### src/rtl/hazard_controller_pkg.sv
// Shared definitions for the pipeline hazard controller: FSM encoding,
// register address width and the hard-wired zero register.
package hazard_controller_pkg;

    localparam int REG_ADDR_W = 5;

    // Register x0 reads as zero, so a load targeting it never creates a hazard.
    localparam logic [REG_ADDR_W-1:0] X0 = '0;

    typedef enum logic [0:0] {
        RUN   = 1'b0,
        FLUSH = 1'b1
    } state_t;

endpackage

### src/rtl/hazard_controller_if.sv
// Signal bundle between the decode/execute datapath and the hazard controller.
// The controller uses the slave view; the datapath uses the master view.
interface hazard_controller_if #(
    parameter int REG_W = 5,
    parameter int CNT_W = 32
);
    logic [REG_W-1:0] id_rs1;
    logic [REG_W-1:0] id_rs2;
    logic             id_uses_rs2;
    logic [REG_W-1:0] ex_rd;
    logic             ex_mem_read;
    logic             ex_branch_taken;
    logic             mem_busy;

    logic             pc_write;
    logic             ifid_write;
    logic             idex_write;
    logic             idex_bubble;
    logic             ifid_flush;
    logic [CNT_W-1:0] stall_cycles;
    logic [CNT_W-1:0] flush_events;

    modport master (
        output id_rs1, id_rs2, id_uses_rs2, ex_rd, ex_mem_read, ex_branch_taken, mem_busy,
        input  pc_write, ifid_write, idex_write, idex_bubble, ifid_flush,
               stall_cycles, flush_events
    );

    modport slave (
        input  id_rs1, id_rs2, id_uses_rs2, ex_rd, ex_mem_read, ex_branch_taken, mem_busy,
        output pc_write, ifid_write, idex_write, idex_bubble, ifid_flush,
               stall_cycles, flush_events
    );
endinterface

### src/rtl/hazard_controller_hazard_compare.sv
// Load-use hazard detector: the load in EX writes a register that the
// instruction in ID is about to read.
module hazard_compare
    import hazard_controller_pkg::*;
#(
    parameter int W = REG_ADDR_W
) (
    input  logic [W-1:0] id_rs1,
    input  logic [W-1:0] id_rs2,
    input  logic         id_uses_rs2,
    input  logic [W-1:0] ex_rd,
    input  logic         ex_mem_read,
    output logic         load_use
);

    logic rs1_hit;
    logic rs2_hit;

    // Compare the load destination against each source that is actually read.
    always_comb begin
        rs1_hit  = (ex_rd == id_rs1);
        rs2_hit  = id_uses_rs2 && (ex_rd == id_rs2);
        load_use = ex_mem_read && (ex_rd != W'(X0)) && (rs1_hit || rs2_hit);
    end

endmodule

### src/rtl/hazard_controller.sv
// Pipeline sequencing controller: load-use stalls, multi-cycle branch
// flushes, whole-pipe freeze on memory busy, saturating perf counters.
module hazard_controller
    import hazard_controller_pkg::*;
#(
    parameter int FLUSH_CYCLES = 2,
    parameter int CNT_W        = 32,
    parameter int REG_W        = 5
) (
    input logic                clk,
    input logic                reset,
    hazard_controller_if.slave bus
);

    // Wide enough to hold FLUSH_CYCLES-1 even when FLUSH_CYCLES is 1.
    localparam int FC_W = $clog2(FLUSH_CYCLES + 1);

    state_t           state;
    logic [FC_W-1:0]  flush_cnt;
    logic [CNT_W-1:0] stall_q;
    logic [CNT_W-1:0] flush_q;

    logic load_use;
    logic busy;
    logic branch;
    logic flushing;
    logic stall;

    hazard_compare #(.W(REG_W)) u_compare (
        .id_rs1      (bus.id_rs1),
        .id_rs2      (bus.id_rs2),
        .id_uses_rs2 (bus.id_uses_rs2),
        .ex_rd       (bus.ex_rd),
        .ex_mem_read (bus.ex_mem_read),
        .load_use    (load_use)
    );

    // Resolve this cycle's event by priority: busy > branch > flush > load-use.
    // Reset masks every event so the pipe free-runs during the reset cycle.
    always_comb begin
        // NOTE: every signal driven here gets a value on every path, so no latch is inferred.
        busy     = !reset && bus.mem_busy;
        branch   = !reset && !busy && bus.ex_branch_taken;
        flushing = !reset && !busy && !branch && (state == FLUSH);
        stall    = !reset && !busy && !branch && (state == RUN) && load_use;
    end

    // Zero-latency control outputs derived from the resolved event.
    always_comb begin
        bus.pc_write     = !busy && !stall;
        bus.ifid_write   = !busy && !stall;
        bus.idex_write   = !busy;
        bus.idex_bubble  = branch || flushing || stall;
        bus.ifid_flush   = branch || flushing;
        bus.stall_cycles = stall_q;
        bus.flush_events = flush_q;
    end

    // FSM, flush countdown and saturating counters; everything holds while busy.
    always_ff @(posedge clk) begin
        // NOTE: sequential state uses non-blocking assignments so all registers update together.
        if (reset) begin
            state     <= RUN;
            flush_cnt <= '0;
            stall_q   <= '0;
            flush_q   <= '0;
        end else if (branch) begin
            if (flush_q != '1) flush_q <= flush_q + 1'b1;
            if (FLUSH_CYCLES > 1) begin
                state     <= FLUSH;
                flush_cnt <= FC_W'(FLUSH_CYCLES - 1);
            end else begin
                state     <= RUN;
                flush_cnt <= '0;
            end
        end else if (flushing) begin
            flush_cnt <= flush_cnt - 1'b1;
            if (flush_cnt <= FC_W'(1)) state <= RUN;
        end else if (stall) begin
            if (stall_q != '1) stall_q <= stall_q + 1'b1;
        end
    end

endmodule
### src/flat_wrapper.sv
// flat-port wrapper written by rule: the top's interface ports become plain ports
module hazard_controller_flat import hazard_controller_pkg::*;
#(
    parameter int FLUSH_CYCLES = 2,
    parameter int CNT_W        = 32,
    parameter int REG_W        = 5
)
  (clk, reset, bus_id_rs1, bus_id_rs2, bus_id_uses_rs2, bus_ex_rd, bus_ex_mem_read, bus_ex_branch_taken, bus_mem_busy, bus_pc_write, bus_ifid_write, bus_idex_write, bus_idex_bubble, bus_ifid_flush, bus_stall_cycles, bus_flush_events);
  hazard_controller_if #(.REG_W(REG_W), .CNT_W(CNT_W)) bus_i ();
  input logic clk;
  input logic reset;
  input wire logic [$bits(bus_i.id_rs1)-1:0] bus_id_rs1;
  input wire logic [$bits(bus_i.id_rs2)-1:0] bus_id_rs2;
  input wire logic [$bits(bus_i.id_uses_rs2)-1:0] bus_id_uses_rs2;
  input wire logic [$bits(bus_i.ex_rd)-1:0] bus_ex_rd;
  input wire logic [$bits(bus_i.ex_mem_read)-1:0] bus_ex_mem_read;
  input wire logic [$bits(bus_i.ex_branch_taken)-1:0] bus_ex_branch_taken;
  input wire logic [$bits(bus_i.mem_busy)-1:0] bus_mem_busy;
  output wire logic [$bits(bus_i.pc_write)-1:0] bus_pc_write;
  output wire logic [$bits(bus_i.ifid_write)-1:0] bus_ifid_write;
  output wire logic [$bits(bus_i.idex_write)-1:0] bus_idex_write;
  output wire logic [$bits(bus_i.idex_bubble)-1:0] bus_idex_bubble;
  output wire logic [$bits(bus_i.ifid_flush)-1:0] bus_ifid_flush;
  output wire logic [$bits(bus_i.stall_cycles)-1:0] bus_stall_cycles;
  output wire logic [$bits(bus_i.flush_events)-1:0] bus_flush_events;
  assign bus_i.id_rs1 = bus_id_rs1;
  assign bus_i.id_rs2 = bus_id_rs2;
  assign bus_i.id_uses_rs2 = bus_id_uses_rs2;
  assign bus_i.ex_rd = bus_ex_rd;
  assign bus_i.ex_mem_read = bus_ex_mem_read;
  assign bus_i.ex_branch_taken = bus_ex_branch_taken;
  assign bus_i.mem_busy = bus_mem_busy;
  assign bus_pc_write = bus_i.pc_write;
  assign bus_ifid_write = bus_i.ifid_write;
  assign bus_idex_write = bus_i.idex_write;
  assign bus_idex_bubble = bus_i.idex_bubble;
  assign bus_ifid_flush = bus_i.ifid_flush;
  assign bus_stall_cycles = bus_i.stall_cycles;
  assign bus_flush_events = bus_i.flush_events;
  hazard_controller #(.FLUSH_CYCLES(FLUSH_CYCLES), .CNT_W(CNT_W), .REG_W(REG_W)) u_core (.clk(clk), .reset(reset), .bus(bus_i));
endmodule
### config.mk
export PLATFORM = ihp-sg13g2
export DESIGN_NAME = hazard_controller_flat
export DESIGN_NICKNAME = d
export VERILOG_FILES = /design/src/rtl/hazard_controller_pkg.sv /design/src/rtl/hazard_controller_if.sv /design/src/rtl/hazard_controller_hazard_compare.sv /design/src/rtl/hazard_controller.sv /design/src/flat_wrapper.sv
export SDC_FILE = /design/constraint.sdc
export NUM_CORES = 1
export LEC_CHECK = 0
export ABC_AREA = 0
export BUFFER_PORTS_ARGS = -buffer_cell sg13g2_buf_4
export CAP_MARGIN = 20
export CORE_MARGIN = 20
export CORE_UTILIZATION = 25
export CTS_CLUSTER_SIZE = 7
export DETAILED_ROUTE_END_ITERATION = 8
export PLACE_DENSITY = 0.53
export RECOVER_POWER = 25
export SYNTH_ARGS = -nofsm -noshare
export SYNTH_HDL_FRONTEND = slang
export SYNTH_HIERARCHICAL = 1
export SYNTH_SLANG_ARGS = --single-unit
### constraint.sdc
create_clock -name clk -period 3.2 [get_ports clk]
set_input_delay 0.32 -clock clk [delete_from_list [all_inputs] [get_ports clk]]
set_output_delay 0.32 -clock clk [all_outputs]
set_load 0.02 [all_outputs]
# After elaboration in Yosys (flattened, before gate mapping)
# Index checks and enable logic that the tools add are counted.
# op_classes
muxes	5
add_sub_neg	3
n_lt_le_gt_ge	1
bitwise_logic	3
eq_ne	4
n_reduce_logical	25
# op_table
cell	n
$add A32 B1 Y32 const B	2
$ne A32 B32 Y1 const B	2
$logic_and A1 B1 Y1	11
$eq A5 B5 Y1	2
$mux W1	5
$reduce_bool A5 Y1	1
$logic_not A1 Y1	4
$reduce_and A2 Y1	2
$reduce_and A4 Y1	1
$reduce_bool A2 Y1	2
$logic_or A1 B1 Y1	3
$not A1 Y1	3
$le A2 B1 Y1 const B	1
$reduce_or A2 Y1	1
$sub A2 B1 Y2 const B	1
# word_totals
out_inout_bits	69
elab_cells	46
reg_bits	67
input_bits	21

# Depth between registers and ports, before layout
# Gate-level depths: netlist (run 1).
# logic_depth
word_depth	11
mapped_depth	12
ltp_nobuf	9

# By module
# The synthesis (run 1) kept the hierarchy.
# modules_own_cells
mod	seq_area_each_um2	cells_each	n_inst	area_per_inst_um2
hazard_controller	3282.2	468	1	7527.9
hazard_compare	0.0	17	1	228.6

# Worst setup path before layout (run 1)
# OpenSTA, ideal clock, no wires.
# synth_timing
kind	input port to flip-flop
startpoint	input bus_ex_rd[0]
endpoint	register u_core.stall_q[29], in the netlist u_core/bus.stall_cycles[29]
setup_slack_ns	1.362
setup_ns	0.138
path_stages	11
arrival_time_ns	1.700
path_buffers	2
required_time_ns	3.062
path_cell_list	xor2_1 -> nor4_2 -> nand3_1 -> a21oi_1 -> inv_1 -> nor4_2 -> buf_4 -> nand3_1 -> buf_8 -> or4_2 -> a221oi_1
# synth_between
elab_chain_len	6
elab_cells_between_ends	9
classes_between	eq/ne (2); reduce/logical (7)
# synth_lines
item	line	source
start, declared	flat_wrapper.sv:15	input wire logic [$bits(bus_i.ex_rd)-1:0] bus_ex_rd;
$eq A5 B5 Y1	hazard_controller_hazard_compare.sv:22	rs2_hit = id_uses_rs2 && (ex_rd == id_rs2);
$logic_and A1 B1 Y1	hazard_controller_hazard_compare.sv:22	
$logic_or A1 B1 Y1	hazard_controller_hazard_compare.sv:23	load_use = ex_mem_read && (ex_rd != W'(X0)) && (rs1_hit || rs2_hit);
$logic_and A1 B1 Y1 (*)	hazard_controller_hazard_compare.sv:23	
net u_core.load_use	hazard_controller.sv:23	logic load_use;
$logic_and A1 B1 Y1 (*)	hazard_controller.sv:45	stall = !reset && !busy && !branch && (state == RUN) && load_use;
$reduce_and A4 Y1 (no line) (*)	-	
end signal, assigned	hazard_controller.sv:80	if (stall_q != '1) stall_q <= stall_q + 1'b1;
end, declared	hazard_controller.sv:20	logic [CNT_W-1:0] stall_q;
# Mark *: on every way through the listed nets, which the timed path passes. The rest lies on a longest branch.
# A chain may end at the register's enable or synchronous reset.

# Worst setup path in the final report (run 1)
# layout_timing
startpoint	input bus_ex_rd[0]
endpoint	register u_core.stall_q[22], in the netlist u_core/bus.stall_cycles[22]
# Same word-level chain as after synthesis.

==> results of run 1 <==
## power by group through the flow
stage                     combinational, mW  sequential [mW]  clock (mW)
after CTS                            0.0691             1.14        1.11
after detailed placement             0.0688             1.15           0
after floorplan                      0.0411             1.15           0
final                                0.0690             1.14        1.08
after global placement               0.0673             1.15           0
after global routing                 0.0776             1.14        1.14
## state kept, by name, summed over array words and instances, names as in the netlist
name,flops
u_core/bus.flush_events,32
u_core/state,1
u_core/bus.stall_cycles,32
u_core/flush_cnt,2
## metrics by stage
step | area [µm²] | power, mW | std cells | utilization [%]
finish | 9890 | 2.28 | 661 | 33.1
global route | 9890 | 2.36 | 661 | 33.1
CTS | 10100 | 2.31 | 661 | 33.9
detailed placement | 9300 | 1.22 | 631 | 31.1
global placement | 9300 | 1.22 | 631 | 31.1
floorplan | 8240 | 1.19 | 551 | -
## worst reg2reg max path, stage by stage, from the launching register on
cell,delay (ns)
dfrbpq_1,0.24
nand3_1,0.22
nor2_1,0.33
nand3_1,0.44
buf_1,0.25
nor4_2,0.18
mux2_1,0.19
## cell usage after synthesis, drive strengths merged (19+ instances only)
master | number | share of area (%)
buf | 33 | 5.0
nor2b | 27 | 3.2
o21ai | 23 | 2.7
dfrbpq | 67 | 42
inv | 21 | 1.5
nand2 | 30 | 2.8
nor4 | 30 | 6.5
a21oi | 31 | 3.6
nor2 | 58 | 5.4
mux2 | 30 | 7.0
nand3 | 29 | 3.4
or3 | 19 | 3.2
## worst min-delay path by stage
| stage | slack, ns | from | end | cells after the start |
|---|---|---|---|---|
| after global placement | 0.30 | u_core/bus.flush_events[12] | u_core/bus.flush_events[12] | 2 |
| after floorplan | 0.29 | u_core/flush_cnt[1] | u_core/flush_cnt[1] | 2 |
| after global routing | 0.23 | bus_ex_branch_taken | u_core/state | 3 |
| final | 0.24 | bus_ex_branch_taken | u_core/state | 3 |
| after detailed placement | 0.32 | u_core/bus.flush_events[12] | u_core/bus.flush_events[12] | 2 |
| after CTS | 0.23 | bus_ex_branch_taken | u_core/state | 3 |
## cell families after synthesis
group,after synthesis
xor+xnor,15
compound gates,59
buf+inv,56
simple gates,257
other cells,1
mux,30
flops,67
## metal layers
layer   vias up  part of all wire, %
Metal2     1607                   59
Metal5        -                    0
Metal3       38                   40
Metal4        0                  1.4
Metal1     2044                    -
## area by class of cell
cell class                 instances  area share, %
multi-input combinational        361           39.8
timing repair buffer             115           12.7
inverter                          21           1.16
clock buffer                      17           7.57
sequential                        67           33.2
clock inverter                    13          0.715
tie                               67           4.91
==> reports/qor.txt, run 1 <==
register area share after synthesis - 42.3%
proportion of layout cells with a drive suffix above 1 - 14.8%
post-DR vias/cell - 5.58
Tap Cells - 0
status - finished, violations left
Metal2 Use GR - 12.7%
r2r setup slk - 1.22 ns
Worst Max-Slew Pin Slew - 0.549 ns
Compound-Gate Fraction of Synth Area - 7.23%
PortBufs - 89
Worst-Skew Late Latency - 0.30 ns
post-route setup slack - 1.12 ns
CP endpoint - u_core/bus.stall_cycles[22]
drt wl/cell - 25.0 µm
fin nets - 671
Synth Warn # - 5
DRC - 0
Reg2Reg Depth - 6
Critical Path Max Stage Delay - 0.41 ns
Hold WS - 0.243 ns
Post-CTS Hold Fix Bufs - 0
die area - 46700 µm²
Slowest cell on crit path - nand3_1
Worst slew margin - 78.1%
Critical Path Start Type - input pin
combinational power share - 3.0%
Starting Density - 26.0%
Reg clk slew, reported paths - 0.03 ns
CTS Buf Count - 17
Tmin final - 2.08 ns
Final Hold Viols - 0
pre-CTS WS - 0.783 ns
Final ANT Viol Nets - 0
Yosys cell types - 34
Vias - 3689
Metal3 usage - 6.97%
Critical Path RT - 3.38 ns
failing checks - fanout limit
Final Slew Violations - 0
CTS sink count - 67
mux share of post-synthesis cell area - 7.02%
clk_skew - 0.00490 ns
post-DP HPWL - 13200 µm
main combinational cell family by area after synthesis - simple AND/OR/NAND/NOR gates
commonest non-fill, non-tap cells in the layout - dfrbpq_1, tiehi, nor2_1
wire length on Metal4 - 235 µm
CTS max path bufs - 2
wire length on Metal3 - 6610 µm
CP arrival - 2.25 ns
Multi-input gate area - 3940 µm²
routed length on Metal2 - 9670 µm
Antenna Cells - 0
simple-gate area share of the yosys netlist - 33.7%
first-pass GRT wire length - 25200 µm
Setup TNS - 0 ns
total of max-cap violations - 0
root buf cell - buf_8
xor and xnor area share after synthesis - 2.81%
DIE WIDTH - 216 µm
pin count of the biggest net entering global routing - 17
worst r2r src - u_core/bus.stall_cycles[0]
Post-CTS Resized - 0
global-route usage over all layers - 4.76%
Reg area - 3280 µm²
Peak VDD IR - 2900 µV
H-Tree Depth - 4
Die Span Y - 216 µm
CP Max Fanout - 8
pwr/cell area - 231 nW/µm²
Setup Viol. Count Final - 0
setup repair after global routing missed its margin - false
Int Pwr - 1.92 mW
Psw - 0.359 mW
Setup Buffers After CTS - 0
Clk pwr share - 47.1%
Area Overhead vs Synth - 27.6%
WP buf/inv - 3
IO Count - 90
row cnt - 45
Most common cell on crit path - nor4_2
Sw Ratio - 15.7%
Filler cells - 1978
grt Metal4 use - 0%
vias in the first global route - 3727
Synth Instances - 485
Most Used Layer, Global Route - Metal2
max-fanout violation count - 1
Core Box Area - 29900 µm²
critical path launch point - bus_ex_rd[0]
drt initial violations - 132
Peak Freq - 481 MHz
GPL Wtd Cong - 0.519
Synth Register Bits - 67
CTS tree - built
Worst setup EP type - register
period utilisation layout - 64.9%
Main synth FF type - dfrbpq_1
Leakage - 1290 nW
Syn Std Cell Area - 7760 µm²
Levels on crit path - 11
Crit path max-delay family - simple AND/OR/NAND/NOR gates
Worst R2R End - u_core/bus.stall_cycles[22]
Mean Syn Cell Area - 16.0 µm²
crit path cell chain - buf_4, xor2_1, nor4_2, nand3_1, a21oi_1, inv_1, nor4_2, nand3_1, buf_1, nor4_2, mux2_1
total gr overflow - 0
Setup Crit Path Kind - in -> reg
drt first pass iters - 4
Hold WC Path Type - in -> reg
Reg power frac - 49.9%
routed wire length - 16500 µm
initial antenna violation count - 0
Note: power is estimated with default switching activity, not from simulation.
==> run 2, diff against run 1 <==
Settings changed: PLACE_DENSITY 0.53 to 0.54.
Clock period 3.2 ns to 1.73 ns, I/O delays scaled along.
==> run 2 against run 1 <==
The run still ends with fanout limit unresolved. Non-clock buffer count up 23. Highest routed layer unchanged. Global-route usage up 0.24 points. Total power up 86%. Setup slack worse by 0.94 ns. First-iteration DRC count up 64%. Worst hold slack worse by 0.15 ns. Critical endpoint is now u_core/bus.stall_cycles[23]. Clock-buffer cell count unchanged. Clock power up 85%.
==> reports/qor.txt, run 2 (synthesis results as in run 1) <==
DRC - 0 (unchanged)
proportion of layout cells with a drive suffix above 1 - 15.4% (+0.52 points)
Worst setup EP type - register
failing checks - fanout limit
total of max-cap violations - 0 (unchanged)
Post-CTS Resized - 0 (unchanged)
total gr overflow - 0 (unchanged)
Critical Path Start Type - register
post-DR vias/cell - 5.66 (+1.4%)
Peak VDD IR - 25400 µV (+780%)
Setup Buffers After CTS - 0 (unchanged)
Hold Crit Endpoint - u_core/state
PortBufs - 89 (unchanged)
Starting Density - 26.0% (unchanged)
period utilisation layout - 89.5%
Peak Freq - 646 MHz
Sw Ratio - 16.0% (+0.26 points)
Reg2Reg Depth - 7 (+1)
Tap Cells - 0 (unchanged)
Hold WS - 0.0919 ns (-0.151 ns)
Critical Path RT - 1.91 ns (-1.47 ns)
row cnt - 45 (unchanged)
CTS sink count - 67 (unchanged)
CP arrival - 1.73 ns (-0.52 ns)
CTS tree - built
drt wl/cell - 25.0 µm (about the same)
DIE WIDTH - 216 µm (unchanged)
pin count of the biggest net entering global routing - 17 (unchanged)
global-route usage over all layers - 5.00% (+0.24 points)
Reg clk slew, reported paths - 0.03 ns (about the same)
routed wire length - 17100 µm (+3.4%)
Worst Max-Slew Pin Slew - 0.396 ns (-0.153 ns)
status - finished, violations left
Area Overhead vs Synth - 30.0%
GPL Wtd Cong - 0.522 (+0.64%)
Hold WC Path Type - in -> reg
Worst slew margin - 84.2% (+6.1 points)
Post-CTS Hold Fix Bufs - 0 (unchanged)
Clk pwr share - 47.2% (about the same)
Die Span Y - 216 µm (unchanged)
Pwr Total - 4.24 mW (+86%)
vias in the first global route - 4000 (+7.3%)
combinational power share - 3.1% (about the same)
CP Max Fanout - 6 (-2)
commonest non-fill, non-tap cells in the layout - buf_1, dfrbpq_1, tiehi
clk_skew - 0.00294 ns (-0.00195 ns)
H-Tree Depth - 4 (unchanged)
Final ANT Viol Nets - 0 (unchanged)
root buf cell - buf_8
initial antenna violation count - 0 (unchanged)
max-fanout violation count - 1 (unchanged)
pwr/cell area - 420 nW/µm² (+82%)
Tmin final - 1.55 ns
Setup Crit Path Kind - reg -> reg
Worst R2R End - u_core/bus.stall_cycles[23]
Final Slew Violations - 0 (unchanged)
Antenna Cells - 0 (unchanged)
Setup Viol. Count Final - 0 (unchanged)
Final Hold Viols - 0 (unchanged)
CTS Buf Count - 17 (unchanged)
worst r2r src - u_core/bus.stall_cycles[24]
Filler cells - 1960 (-0.91%)
r2r setup slk - 0.18 ns (-1.04 ns)
die area - 46700 µm² (unchanged)
Worst-Skew Late Latency - 0.30 ns (about the same)
Int Pwr - 3.56 mW (+85%)
Psw - 0.677 mW (+89%)
IO Count - 90 (unchanged)
CTS max path bufs - 2 (unchanged)
drt first pass iters - 4 (unchanged)
drt initial violations - 217 (+64%)
Reg power frac - 49.7% (-0.2 points)
leading cell type in the layout, fill and taps excluded - buf_1
first-pass GRT wire length - 27100 µm (+7.3%)
fin nets - 694 (+3.4%)
post-DP HPWL - 13600 µm (+3.3%)
Leakage - 1290 nW (-0.54%)
hold path depth - 3 (unchanged)
Hold Path Origin - bus_ex_branch_taken
setup repair after global routing missed its margin - false
Core Box Area - 29900 µm² (unchanged)
Vias - 3872 (+5.0%)
[run 2: cell count changes in the layout (fill, tap and decap cells not counted), sizes merged]
cell	delta
dlygate4sd2	-1
buf	+24
[run 2: worst max path at each step]
stage | from | endpoint | slack (ns) | cells past startpoint
2_1_floorplan | bus_ex_rd[0] | u_core/bus.stall_cycles[29] | 0.04 | 11
3_3_place_gp | bus_ex_rd[2] | u_core/bus.stall_cycles[29] | -0.04 | 11
3_5_place_dp | bus_ex_rd[2] | u_core/bus.stall_cycles[29] | -0.09 | 11
4_1_cts | u_core/bus.stall_cycles[12] | u_core/bus.stall_cycles[23] | 0.17 | 7
5_1_grt | u_core/bus.stall_cycles[12] | u_core/bus.stall_cycles[23] | 0.06 | 7
6_report | u_core/bus.stall_cycles[24] | u_core/bus.stall_cycles[23] | 0.18 | 7
[run 2: power by group through the flow]
| stage | sequential (mW) | combinational, mW | clock (mW) |
|---|---|---|---|
| after floorplan | 2.13 | 0.0760 | 0 |
| after global placement | 2.12 | 0.126 | 0 |
| after detailed placement | 2.13 | 0.130 | 0 |
| after CTS | 2.11 | 0.130 | 2.04 |
| after global routing | 2.11 | 0.146 | 2.11 |
| final | 2.11 | 0.130 | 2.00 |
[run 2: through the flow]
stage	utilization [%]	TNS (ns)	area, µm²	cells	worst slack (ns)
2_1_floorplan	-	0	8240	551	0.0390
3_3_place_gp	31.8	-0.375	9490	654	-0.0406
3_5_place_dp	31.8	-1.26	9490	654	-0.0936
4_1_cts	34.5	0	10300	684	0.172
5_1_grt	33.7	0	10100	684	0.0609
6_report	33.7	0	10100	684	0.181
[run 2: cell type report]
| type | count | area, µm² | share of cell area [%] |
|---|---|---|---|
| Clock buffer | 17 | 749 | 7.43 |
| Clock inverter | 13 | 70.8 | 0.702 |
| Inverter | 21 | 114 | 1.13 |
| Multi-Input combinational cell | 361 | 3940 | 39.0 |
| Sequential cell | 67 | 3280 | 32.6 |
| Tie cell | 67 | 486 | 4.82 |
| Timing Repair Buffer | 138 | 1440 | 14.3 |
[run 2: layer usage]
metal,track usage [%],wire (µm)
Metal2,13.5,10200
Metal3,7.23,6750
Metal5,0,0
Metal4,0,130
[run 2: critical path, cell delays in order (launching register included)]
cell,delay [ns]
dfrbpq_1,0.25
and3_1,0.19
nand3_1,0.22
nor4_2,0.20
buf_1,0.21
buf_2,0.17
nor4_2,0.06
mux2_1,0.13
